`config.mk`:
```
export PLATFORM = asap7
export DESIGN_NAME = seq_divider
export DESIGN_NICKNAME = d
export VERILOG_FILES = /design/src/rtl/seq_divider.sv
export SDC_FILE = /design/constraint.sdc
export NUM_CORES = 1
export LEC_CHECK = 0
export BUFFER_PORTS_ARGS = -buffer_cell BUFx4_ASAP7_75t_R
export CORE_MARGIN = 1
export CORE_UTILIZATION = 44
export CORNER = BC
export DETAILED_ROUTE_END_ITERATION = 6
export PLACE_DENSITY = 0.66
export RECOVER_POWER = 100
export SYNTH_ARGS = -nofsm -noshare
export SYNTH_HDL_FRONTEND = slang
export SYNTH_SLANG_ARGS = --single-unit
```
`constraint.sdc`:
```
# times in ps, capacitances in fF
create_clock -name clk -period 345 [get_ports clk]
set_clock_uncertainty 10 [all_clocks]
set_input_delay 34.5 -clock clk [delete_from_list [all_inputs] [get_ports clk]]
set_output_delay 34.5 -clock clk [all_outputs]
set_load 1 [all_outputs]
```
`src/rtl/seq_divider.sv`:
```
// Sequential restoring divider, one quotient bit per clock.
// Unsigned WIDTH-bit operands; divide-by-zero finishes in one cycle.
module seq_divider #(
  parameter int WIDTH = 64
) (
  input  logic             clk,
  input  logic             reset_n,
  input  logic             start,
  input  logic [WIDTH-1:0] dividend,
  input  logic [WIDTH-1:0] divisor,
  output logic             busy,
  output logic             done,
  output logic [WIDTH-1:0] quotient,
  output logic [WIDTH-1:0] remainder,
  output logic             div_by_zero
);

  localparam int CW = $clog2(WIDTH + 1);

  typedef enum logic [1:0] {
    IDLE,
    RUN,
    DONE
  } state_t;

  state_t           state;
  logic [WIDTH-1:0] dvsr;
  logic [CW-1:0]    cnt;
  logic [WIDTH:0]   rem_sh;
  logic [WIDTH:0]   trial;

  // Trial subtraction on the shifted partial remainder (quotient
  // register doubles as the dividend shift register during RUN).
  always_comb begin
    rem_sh = {remainder, quotient[WIDTH-1]};
    trial  = rem_sh - {1'b0, dvsr};
  end

  // Control FSM plus datapath registers; all outputs registered.
  always_ff @(posedge clk or negedge reset_n) begin
    if (!reset_n) begin
      state       <= IDLE;
      busy        <= 1'b0;
      done        <= 1'b0;
      quotient    <= '0;
      remainder   <= '0;
      div_by_zero <= 1'b0;
      dvsr        <= '0;
      cnt         <= '0;
    end else begin
      done <= 1'b0;
      unique case (state)
        IDLE, DONE: begin
          if (start) begin
            dvsr        <= divisor;
            cnt         <= '0;
            div_by_zero <= 1'b0;
            if (divisor == '0) begin
              quotient    <= '1;
              remainder   <= dividend;
              div_by_zero <= 1'b1;
              busy        <= 1'b0;
              done        <= 1'b1;
              state       <= DONE;
            end else begin
              quotient  <= dividend;
              remainder <= '0;
              busy      <= 1'b1;
              state     <= RUN;
            end
          end else begin
            state <= IDLE;
          end
        end
        RUN: begin
          quotient <= {quotient[WIDTH-2:0], ~trial[WIDTH]};
          if (!trial[WIDTH]) begin
            remainder <= trial[WIDTH-1:0];
          end else begin
            remainder <= rem_sh[WIDTH-1:0];
          end
          cnt <= cnt + CW'(1);
          if (cnt == CW'(WIDTH - 1)) begin
            busy  <= 1'b0;
            done  <= 1'b1;
            state <= DONE;
          end
        end
        default: begin
          busy  <= 1'b0;
          state <= IDLE;
        end
      endcase
    end
  end

endmodule

```
# ---- Word level (Yosys, flattened, before mapping)
# Cells that the tools add are included.
dict set report totals {
  register_bits 204
  output_inout_bits 131
  wordCells 44
}
dict set report op_classes {
  n_eq_ne 5
  n_addsub 2
  reduce_logical 7
  muxes 21
  n_bitwise 1
}
# operator count
set ops {}
lappend ops {{two-way mux 64 bit} 5}
lappend ops {{one-hot mux 64 bit (2 select lines)} 2}
lappend ops {{subtractor 65 x 64 -> 65 bit} 1}
lappend ops {{logical NOT 64 bit} 1}
lappend ops {{one-hot mux 7 bit (2 select lines)} 1}
lappend ops {{adder 7 x 1 -> 7 bit (second input constant)} 1}
lappend ops {{equality test 7 x 6 -> 1 bit (second input constant)} 1}
lappend ops {{two-way mux 7 bit} 1}
lappend ops {{two-way mux 1 bit} 6}
lappend ops {{two-way mux 2 bit} 3}
lappend ops {{AND reduction 2 bit} 3}
lappend ops {{!= test 2 bit (second input constant)} 2}
lappend ops {{one-hot mux 1 bit (2 select lines)} 2}
lappend ops {{one-hot mux 2 bit (2 select lines)} 1}
lappend ops {{equality test 2 x 1 -> 1 bit (second input constant)} 1}
lappend ops {{equality test 2 bit (second input constant)} 1}
lappend ops {{logical NOT 2 bit} 1}
lappend ops {{nonzero test 2 bit} 1}
lappend ops {{OR reduction 2 bit} 1}
lappend ops {{inverter 1 bit} 1}

# ---- Depth between registers and ports, before layout
# Gate-level depths: netlist of the first run.
dict set report logic_depth {
  ltp_word 4
  ltp_mapped 15
}

# ---- Worst setup path after synthesis of the first run
# No wires, ideal clock.
dict set report synth_timing {
  kind {reg2reg}
  start {register dvsr[0]}
  end {register remainder[5]}
  arrival_time_ps 327.3
  required_time_ps 320.4
  path_stages_with_launch 16
  slack_ps -7.0
  path_buffers 2
  setup_time_ps 14.6
  cell_sequence {DFFASRHQNx1 -> INVx1 -> AND2x2 -> FAx1 -> MAJx2 -> OA211x2 -> OAI21x1 -> AO21x1 -> AO31x2 -> AND4x2 -> OR2x2 -> BUFx6f -> BUFx6f -> AND3x1 -> XNOR2x1 -> AO21x2}
}
dict set report synth_between {
  elab_chain_len 3
}
# element line_no
set synth_rtl {}
lappend synth_rtl {{from (decl)} 27} ;# logic [WIDTH-1:0] dvsr;
lappend synth_rtl {{from (signal assigned)} 55} ;# dvsr <= divisor;
lappend synth_rtl {{subtractor 65 x 64 -> 65 bit} 36} ;# trial = rem_sh - {1'b0, dvsr};
lappend synth_rtl {{two-way mux 64 bit} 77} ;# if (!trial[WIDTH]) begin
lappend synth_rtl {{one-hot mux 64 bit (2 select lines)} 52} ;# unique case (state)
lappend synth_rtl {{to (signal assigned)} 60} ;# remainder <= dividend;
lappend synth_rtl {{to (signal assigned)} 78} ;# remainder <= trial[WIDTH-1:0];
lappend synth_rtl {{to (signal assigned)} 80} ;# remainder <= rem_sh[WIDTH-1:0];
lappend synth_rtl {{to (decl)} 14} ;# output logic [WIDTH-1:0] remainder,
# Every way passes these cells.
# A chain may end at the register's enable or synchronous reset.

# ---- Worst setup path in the final report of the first run
# Same ends and word-level chain as after synthesis.

==> results of run 1 <==
[cell type report]
| cell class | instances | area (sq um) | share of cell area [%] |
|---|---|---|---|
| clock inverters | 5 | 0.8311 | 0.2677 |
| flip-flops and latches | 204 | 77.33 | 24.91 |
| clock buffers | 19 | 4.680 | 1.507 |
| tie cells | 204 | 8.923 | 2.874 |
| multi-input cells | 1377 | 149.8 | 48.25 |
| well taps | 172 | 5.016 | 1.615 |
| inverters | 177 | 7.829 | 2.522 |
| repair buffers | 623 | 56.06 | 18.06 |
[how the worst max path moves through the flow]
stage / depth (start not counted) / slack, ps / to
2_1_floorplan: 15 / -6 / remainder[5]
3_3_place_gp: 14 / -8 / remainder[58]
3_5_place_dp: 14 / -11 / remainder[23]
4_1_cts: 14 / -10 / remainder[51]
5_1_grt: 15 / -18 / remainder[5]
6_report: 15 / -11 / remainder[5]
[sequential cells by signal, summed over array words and instances, names as in the netlist]
| register | count |
|---|---|
| busy | 1 |
| quotient | 64 |
| remainder | 64 |
| cnt | 7 |
| state | 2 |
| div_by_zero | 1 |
| done | 1 |
| dvsr | 64 |
[metal layers]
layer	vias up	global-route usage (%)
M7	-	0
M5	0	2.502
M1	7866	-
M2	12280	31.38
M3	1618	29.20
M6	0	0
M4	207	3.059
[synthesized netlist by cell type]
library cell | count | share of area, %
AND4x1 | 30 | 1.3
BUFx6f | 5 | 0.30
AND4x2 | 3 | 0.14
OA211x2 | 146 | 7.0
XNOR2x1 | 27 | 2.0
OA221x2 | 1 | 0.096
AO221x1 | 21 | 1.3
AO31x2 | 4 | 0.39
MAJx2 | 29 | 1.6
AO21x2 | 4 | 0.17
OA222x2 | 25 | 1.8
AO211x2 | 2 | 0.19
DFFASRHQNx1 | 204 | 32
INVx2 | 10 | 0.24
AOI221x1 | 2 | 0.17
AO32x1 | 18 | 0.87
BUFx3 | 6 | 0.22
AO21x1 | 301 | 11
XOR2x2 | 22 | 1.5
BUFx4f | 1 | 0.048
OR5x1 | 10 | 0.48
INVx1 | 167 | 3.0
OAI21x1 | 19 | 0.92
OA22x2 | 1 | 0.060
AND2x4 | 2 | 0.12
NOR3x1 | 1 | 0.066
TIEHIx1 | 1 | 0.018
AO22x1 | 14 | 0.76
NAND2x1 | 48 | 1.7
AND2x2 | 185 | 6.7
OA21x2 | 62 | 2.6
OR2x2 | 27 | 0.98
BUFx2 | 92 | 2.8
OR4x1 | 14 | 0.59
NAND3x1 | 3 | 0.20
OA31x2 | 10 | 0.90
AOI21x1 | 10 | 0.48
AOI211x1 | 7 | 0.51
FAx1 | 1 | 0.084
OR3x1 | 99 | 3.6
XNOR2x2 | 102 | 6.8
AND3x1 | 82 | 3.0
NOR2x1 | 45 | 1.6
[metrics by stage]
stage | std cells | area [sq um] | setup TNS, ps
2_1_floorplan | 2066 | 251.0 | -40.13
3_3_place_gp | 2565 | 290.5 | -68.93
3_5_place_dp | 2565 | 290.5 | -101.0
4_1_cts | 2775 | 310.4 | -184.3
5_1_grt | 2781 | 310.5 | -639.1
6_report | 2781 | 310.5 | -232.2
[kinds of logic after synthesis]
family | after synthesis | synth area share (%)
AND/OR/NAND/NOR | 549 | 20.45
flip-flops | 204 | 31.97
adder cells (fa/ha/maj) | 30 | 1.658
other | 1 | 0.01808
buffers and inverters | 281 | 6.601
AO/OA/AOI/OAI | 647 | 29.13
XOR/XNOR | 151 | 10.18
[placed cells by master, fill, tap and decap left out, drive strengths merged, types with 14 or more instances in the layout]
| cell | netlist | layout |
|---|---|---|
| TIEHI | 1 | 204 |
| AO22 | 14 | 14 |
| AO21 | 305 | 305 |
| XNOR2 | 129 | 129 |
| OA21 | 62 | 62 |
| INV | 177 | 181 |
| NAND2 | 48 | 48 |
| AO32 | 18 | 18 |
| OAI21 | 19 | 19 |
| AND4 | 33 | 33 |
| OR3 | 99 | 99 |
| XOR2 | 22 | 22 |
| MAJ | 29 | 29 |
| AND2 | 187 | 187 |
| DFFASRHQN | 204 | 204 |
| OR4 | 14 | 14 |
| AND3 | 82 | 82 |
| AO221 | 21 | 21 |
| NOR2 | 45 | 45 |
| OR2 | 27 | 27 |
| OA211 | 146 | 146 |
| OA222 | 25 | 25 |
| BUF | 104 | 642 |
[what timing repair did]
action                     CTS  global route
setup buffers                8             3
pin swaps                   14            10
hold endpoints to repair   127             1
hold buffers               176             1
gates resized for setup      9            23
setup endpoints to repair   41            59
gates cloned                 2             1
[worst max-delay path, stage by stage, from the launching register on]
cell         delay, ps
DFFASRHQNx1         43
INVx1               11
AND2x2              18
FAx1                17
MAJx2               26
OA211x2             28
OAI21x1             14
AO21x1              18
AO31x2              16
AND4x2              28
OR2x6               20
BUFx6f              16
BUFx6f              16
AND3x1              21
XNOR2x1             17
AO21x2              16
[power by group through the flow]
stage          logic, mW  registers, mW  clock network [mW]
2_1_floorplan       6.49           1.92                   0
3_3_place_gp        8.23           1.89                   0
3_5_place_dp        8.28           1.89                   0
4_1_cts             8.52           1.88               0.757
5_1_grt             8.94           1.90               0.785
6_report            8.67           1.87               0.756
==> flow_summary.yaml, run 1 <==
status:
  status: "finished with violations"
  violations: "negative setup slack"
sta:
  fin_crit_sh_pct: 103.3
  hold_slack_ps: 1.504
  worst_slew_pin_slew_ps: 268.6
  worst_slack_ps: -11.45
  setup_viol_count_final: 43
  slew_viol_final: 0
  fmax_ghz: 2.805
  rsz0062_at_grt: "yes"
  relSlewSlack_pct: 16.06
  period_needed_ps: 356.4
  final-hold-violation-count: 0
finish:
  drive_above_1_share_pct: 49.21
  fin_nets: 2733
  nFillCells: 3028
  utilization_pct: 57.18
  area_delta_synth_final_pct: 28.36
  diodes: 0
pwr:
  p_leak_nw: 187.6
  ir_drop_mv: 11.43
  power_density_nw_per_um2: 36390
  switchingPower_mw: 4.436
  cellInternalPower_mw: 6.862
  seqPwrFrac_pct: 16.6
  pwr-share-clk_pct: 6.7
  sw_frac_of_total_pct: 39.26
  comb_power_share_pct: 76.7
  power_mw: 11.30
die:
  die_w_um: 25.45
  die_h_um: 25.45
  pin_count: 262
  rows: 86
  core_area_sq_um: 542.9
  dieArea_sq_um: 647.4
  start_util_pct: 44.55
route:
  route.m4.wl_um: 863
  ant_nets: 0
  vias_per_cell: 7.901
  top_layer: "M5"
  routed_wl_um: 7569
  vias: 21970
  drc_errors: 0
  wire_per_inst_um: 2.722
  dr_wl_m3_um: 3812
  firstDrtPassIters: 4
  wl_m2_um: 2662
  drt_iter0_drc: 502
clock_tree:
  path_clk_slew_ps: 15
  cts_buffer_depth: 3
  insertion_delay_ps: 68
  cts_tree: "built"
  numCtsBuffers: 14
  cts.sinks: 204
  root_buffer: "BUFx8"
  htree_levels: 1
place:
  port_buffers: 261
  gp_routability_congestion: 0.6211
  pre_cts_slack_ps: -10.57
  place_hpwl_um: 5715
critical_path:
  path_max_fanout: 11
  r2r-start: "dvsr[0]"
  critPathKind: "flop to flop"
  endpoint_kind: "flop"
  r2r_cells: 15
  r2r_end: "remainder[5]"
  required_ps: 386
  reg2reg_slack_ps: -11
  crit_start: "dvsr[0]"
  crit_arrival_ps: 398
  worst_setup_path_start_kind: "flop"
min_path:
  hold_class: "primary input to flop"
  hold_path_end: "dvsr[19]"
  whs_path_depth: 4
  min_from: "divisor[19]"
synth:
  syn_inst: 1863
  yosysSeqAreaShare_pct: 31.97
  syn-cell-area_sq_um: 241.9
  synth-seq-cells: 204
  syn_area_per_cell_sq_um: 0.1298
  synth_warnings: 1
  synth.distinct_cells: 43
global_routing:
  grt.overflow.total: 0
  grt_pass1_wl_um: 11160
  grt_usage_pct: 13.64
  grt_max_degree: 87
  grt_pass1_vias: 20050
flow_run:
  cap_violations: 0
(Power assumes the default switching activity.)
==> run 2: changes to the inputs <==
--- a/config.mk
+++ b/config.mk
@@ -10,6 +10,7 @@
 export CORE_UTILIZATION = 44
 export CORNER = BC
 export DETAILED_ROUTE_END_ITERATION = 6
+export MAX_ROUTING_LAYER = M5
 export PLACE_DENSITY = 0.66
 export RECOVER_POWER = 100
 export SYNTH_ARGS = -nofsm -noshare
==> run 2 against run 1 <==
Against the previous run:
- the flow still finishes with violations (negative setup slack)
- sequential share of layout area decreased by 0.12 points
- clock power rose by 6.9%
- worst hold slack worse by 0.17 ps
- non-clock buffer count up 2
- design area is 0.48% higher
- core utilization is 0.28 points higher
- sequential cell count stayed put
- wire length fell by 0.41%
- via count shrank 0.22%
==> flow_summary.yaml, run 2 (same netlist as run 1, synthesis figures left out) <==
status:
  status: "finished with violations"
  violations: "negative setup slack"
route:
  drt_iter0_drc: 513
  firstDrtPassIters: 4
  vias_per_cell: 7.878
  wire_per_inst_um: 2.709
  vias: 21930
  drc_errors: 0
  ant_nets: 0
  routed_wl_um: 7538
finish:
  diodes: 0
  fin_nets: 2735
  multi_input_area_sq_um: 149.8
  final_area_sq_um: 312.0
  reg_top3: "dvsr: 64 flops, quotient: 64 flops, remainder: 64 flops"
  final_cell_mix: "AO21x1 (299), BUFx4 (260), BUFx2 (227)"
  drive_above_1_share_pct: 49.37
  nFillCells: 2979
  layout_commonest_cell: "AO21x1"
  area_delta_synth_final_pct: 28.98
  ff_latch_area_sq_um: 77.33
place:
  place_hpwl_um: 5678
  port_buffers: 261
  gp_routability_congestion: 0.7062
  post_dp_cell_area_sq_um: 291.9
global_routing:
  grt.overflow.total: 0
  grt_usage_pct: 17.69
  grt_pass1_vias: 19710
  grt_pass1_wl_um: 11160
  grt_max_degree: 78
sta:
  rsz0062_at_grt: "yes"
  period_needed_ps: 356.5
  tns_ps: -299.6
  setup_viol_count_final: 46
  relSlewSlack_pct: 29.09
  worst_slack_ps: -11.47
  worst_slew_pin_slew_ps: 226.9
  fmax_ghz: 2.805
  fin_crit_sh_pct: 103.3
  final-hold-violation-count: 0
  slew_viol_final: 0
critical_path:
  crit_buf_inv: 2
  crit_arrival_ps: 396
  required_ps: 384
  crit_path_cell_trace: "INVx1, AND2x2, FAx1, MAJx2, OA211x2, OAI21x1, AO21x1, AO31x2, AND4x2, OR2x6, BUFx12f, AND4x1, XNOR2x1, OA222x2"
  critPathKind: "flop to flop"
  crit_family: "compound AO/OA/AOI/OAI gates"
  critPathMaxStageDelay_ps: 45
  endpoint_kind: "flop"
  worst_setup_path_start_kind: "flop"
  slowest_stage: "DFFASRHQNx1"
  path_max_fanout: 6
flow_run:
  cap_violations: 0
pwr:
  power_density_nw_per_um2: 36630
  p_leak_nw: 189.6
  ir_drop_mv: 8.467
  power_mw: 11.43
die:
  core_area_sq_um: 542.9
  pin_count: 262
  dieArea_sq_um: 647.4
  die_h_um: 25.45
  start_util_pct: 44.55
  die_w_um: 25.45
  rows: 86
clock_tree:
  path_clk_slew_ps: 16
  numCtsBuffers: 14
  htree_levels: 1
  cts_tree: "built"
  root_buffer: "BUFx8"
  insertion_delay_ps: 66
  cts.sinks: 204
  cts_buffer_depth: 3
min_path:
  hold_class: "primary input to flop"
-- run 2: final timing paths --
path                                   start            end  slack [ps]  cells after the start
worst max-delay path                 dvsr[0]  remainder[58]         -11                     14
worst min-delay path              divisor[0]        dvsr[0]           1                      4
worst max register to register       dvsr[0]  remainder[58]         -11                     14
worst min register to register  quotient[27]   quotient[28]          37                      2
max in group asynchronous            reset_n   quotient[61]         236                      4
min in group asynchronous            reset_n       dvsr[25]          19                      4
-- run 2: worst reg2reg max path, delay by kind of cell, from the launching register on --
| kind | cells | stage delay (ps) |
|---|---|---|
| AOI/OAI and AO/OA | 5 | 101 |
| xor gates and xnor gates | 1 | 17 |
| adders and majority gates | 2 | 44 |
| buffers and inverters | 2 | 29 |
| DFF | 1 | 45 |
| and+or+nand+nor | 4 | 95 |
-- run 2: per-layer routing --
layer	track usage, %	wire [um]
M2	31.37	2695
M3	29.04	3786
M4	2.898	819
M5	2.477	236
M6	-	0
M7	-	0
-- run 2: area by class of cell --
cell class	instances	area share, %
clock inverters	2	0.05608
inverters	177	2.510
flip-flops and latches	204	24.79
well taps	172	1.608
repair buffers	625	18.34
clock buffers	22	1.818
multi-input cells	1377	48.02
tie cells	204	2.860
-- run 2: metrics by stage --
| step | hold slack, ps | util, % | setup slack (ps) | instances |
|---|---|---|---|---|
| finish | 1.336 | 57.46 | -11.47 | 2783 |
| floorplan | 7.597 | - | -5.732 | 2066 |
| CTS | 0.01765 | 57.49 | -13.88 | 2772 |
| detailed placement | 37.88 | 53.76 | -14.87 | 2573 |
| global placement | 37.62 | 53.76 | -10.95 | 2573 |
| global route | 0.1891 | 57.46 | -20.28 | 2783 |
-- run 2: what timing repair did --
item | 4_1_cts | 5_1_grt
cloned | 2 | 0
endpoints found under the hold margin | 144 | 5
setup buffers | 13 | 6
hold buffers | 160 | 5
gates resized for setup | 22 | 9
pin swaps | 27 | 15
endpoints found under the setup margin | 50 | 64
-- run 2: power breakdown --
group	internal, mW	switching (mW)	total [mW]
Sequential	1.51	0.355	1.87
Clock	0.460	0.348	0.808
Combinational	5.03	3.72	8.75
==> run 3: changes to the inputs <==
--- a/config.mk
+++ b/config.mk
@@ -9,6 +9,7 @@
 export CORE_MARGIN = 1
 export CORE_UTILIZATION = 44
 export CORNER = BC
+export CTS_BUF_LIST = BUFx8_ASAP7_75t_R
 export DETAILED_ROUTE_END_ITERATION = 6
 export MAX_ROUTING_LAYER = M5
 export PLACE_DENSITY = 0.66
==> run 3 against run 2 <==
Against the previous run:
- the run still ends with negative setup slack unresolved
- worst hold slack better by 0.47 ps
- non-clock buffer count rose by 22
- sequential power about the same
- wire length up 0.81%
==> flow_summary.yaml, run 3 (same netlist as run 1, synthesis figures left out) <==
sta:
  fin_crit_sh_pct: 103.1
  worst_slack_ps: -10.76
  worst_slew_pin_slew_ps: 230.6
  period_needed_ps: 355.8
  final-hold-violation-count: 0
  slew_viol_final: 0
  relSlewSlack_pct: 27.94
  hold_slack_ps: 1.811
  fmax_ghz: 2.811
  setup_viol_count_final: 44
  rsz0062_at_grt: "yes"
  tns_ps: -239.0
route:
  ant_nets: 0
  drt_iter0_drc: 502
  routed_wl_um: 7599
  vias_per_cell: 7.840
  wire_per_inst_um: 2.685
  drc_errors: 0
  firstDrtPassIters: 4
  vias: 22190
finish:
  area_delta_synth_final_pct: 29.90
  diodes: 0
  final_area_sq_um: 314.2
  drive_above_1_share_pct: 49.89
  layout_commonest_cell: "AO21x1"
  utilization_pct: 57.87
  final_cell_mix: "AO21x1 (299), BUFx4 (261), BUFx2 (251)"
  fin_cells: 2830
  fin_nets: 2770
  reg_top3: "dvsr: 64 flops, quotient: 64 flops, remainder: 64 flops"
die:
  start_util_pct: 44.55
  pin_count: 262
  core_area_sq_um: 542.9
  die_w_um: 25.45
  die_h_um: 25.45
  dieArea_sq_um: 647.4
  rows: 86
critical_path:
  worst_setup_path_start_kind: "flop"
  crit_family: "compound AO/OA/AOI/OAI gates"
  critPathKind: "flop to flop"
  critPathMaxStageDelay_ps: 43
  slowest_stage: "DFFASRHQNx1"
  crit_arrival_ps: 397
  crit_buf_inv: 2
  crit_path_cell_trace: "INVx1, AND2x2, FAx1, MAJx2, OA211x2, OAI21x1, AO21x1, AO31x2, AND4x2, OR2x6, BUFx12f, AND4x1, XNOR2x1, OA222x2"
  endpoint_kind: "flop"
  required_ps: 386
  path_max_fanout: 8
clock_tree:
  root_buffer: "BUFx8"
  insertion_delay_ps: 68
  cts_buffer_depth: 3
  htree_levels: 1
  cts_tree: "built"
  cts.sinks: 204
  path_clk_slew_ps: 12
  numCtsBuffers: 27
global_routing:
  grt_usage_pct: 17.83
  grt_pass1_vias: 20020
  grt_pass1_wl_um: 11250
  grt.overflow.total: 0
  grt_max_degree: 78
pwr:
  p_leak_nw: 190.2
  switchingPower_mw: 4.459
  cellInternalPower_mw: 6.984
  ir_drop_mv: 8.553
  comb_power_share_pct: 76.8
  pwr-share-clk_pct: 6.9
  seqPwrFrac_pct: 16.3
  sw_frac_of_total_pct: 38.97
  power_density_nw_per_um2: 36420
place:
  port_buffers: 261
  place_inst: 2573
  place_hpwl_um: 5678
  gp_routability_congestion: 0.7062
  post_dp_cell_area_sq_um: 291.9
status:
  violations: "negative setup slack"
  status: "finished with violations"
min_path:
  hold_class: "primary input to flop"
flow_run:
  cap_violations: 0
[run 3: cell count changes in the layout (fill, tap and decap cells not counted), sizes merged]
cell  delta
BUF     +31
INV     +16
[run 3: stage by stage]
step	setup WS, ps	total power, mW
CTS	-12.63	11.25
finish	-10.76	11.44
floorplan	-5.732	8.404
detailed placement	-14.87	10.19
global route	-21.69	11.77
global placement	-10.95	10.15
[run 3: power groups by stage]
stage	clock (mW)	sequential [mW]	combinational [mW]
floorplan	0	1.92	6.49
global placement	0	1.88	8.27
detailed placement	0	1.89	8.30
CTS	0.792	1.87	8.59
global route	0.826	1.89	9.05
finish	0.790	1.87	8.78
[run 3: worst paths after layout]
check / from / slack (ps) / depth (start not counted) / endpoint
worst max-delay path: dvsr[0] / -11 / 14 / remainder[58]
worst min-delay path: divisor[42] / 2 / 4 / dvsr[42]
worst max register to register: dvsr[0] / -11 / 14 / remainder[58]
worst min register to register: quotient[46] / 38 / 2 / quotient[47]
max in group asynchronous: reset_n / 237 / 4 / quotient[58]
min in group asynchronous: reset_n / 20 / 4 / quotient[28]
[run 3: what timing repair did]
item                       CTS  global route
setup buffers                9             7
pin swaps                    7            19
setup endpoints to repair   39            64
hold endpoints to repair   147             2
gates resized for setup     12            28
cloned                       1             0
hold buffers               189             2
[run 3: cell type report]
class,count,area [sq um]
fillers,3002,228.7
repair buffers,647,58.87
clock inverters,18,1.035
tie cells,204,8.923
multi-input cells,1377,149.8
flip-flops and latches,204,77.33
clock buffers,31,5.424
well taps,172,5.016
inverters,177,7.829
[run 3: layer usage]
| metal | GRT usage, % | up-vias | wire (um) |
|---|---|---|---|
| M7 | - | - | 0 |
| M6 | - | 0 | 0 |
| M5 | 2.776 | 0 | 262 |
| M4 | 3.155 | 257 | 829 |
| M3 | 29.15 | 1674 | 3814 |
| M2 | 31.29 | 12300 | 2693 |
| M1 | - | 7952 | - |
[run 3: worst min-delay path: stages]
cell and delay, ps:
BUFx2 11, BUFx4 18, AND3x1 13, AO21x1 13
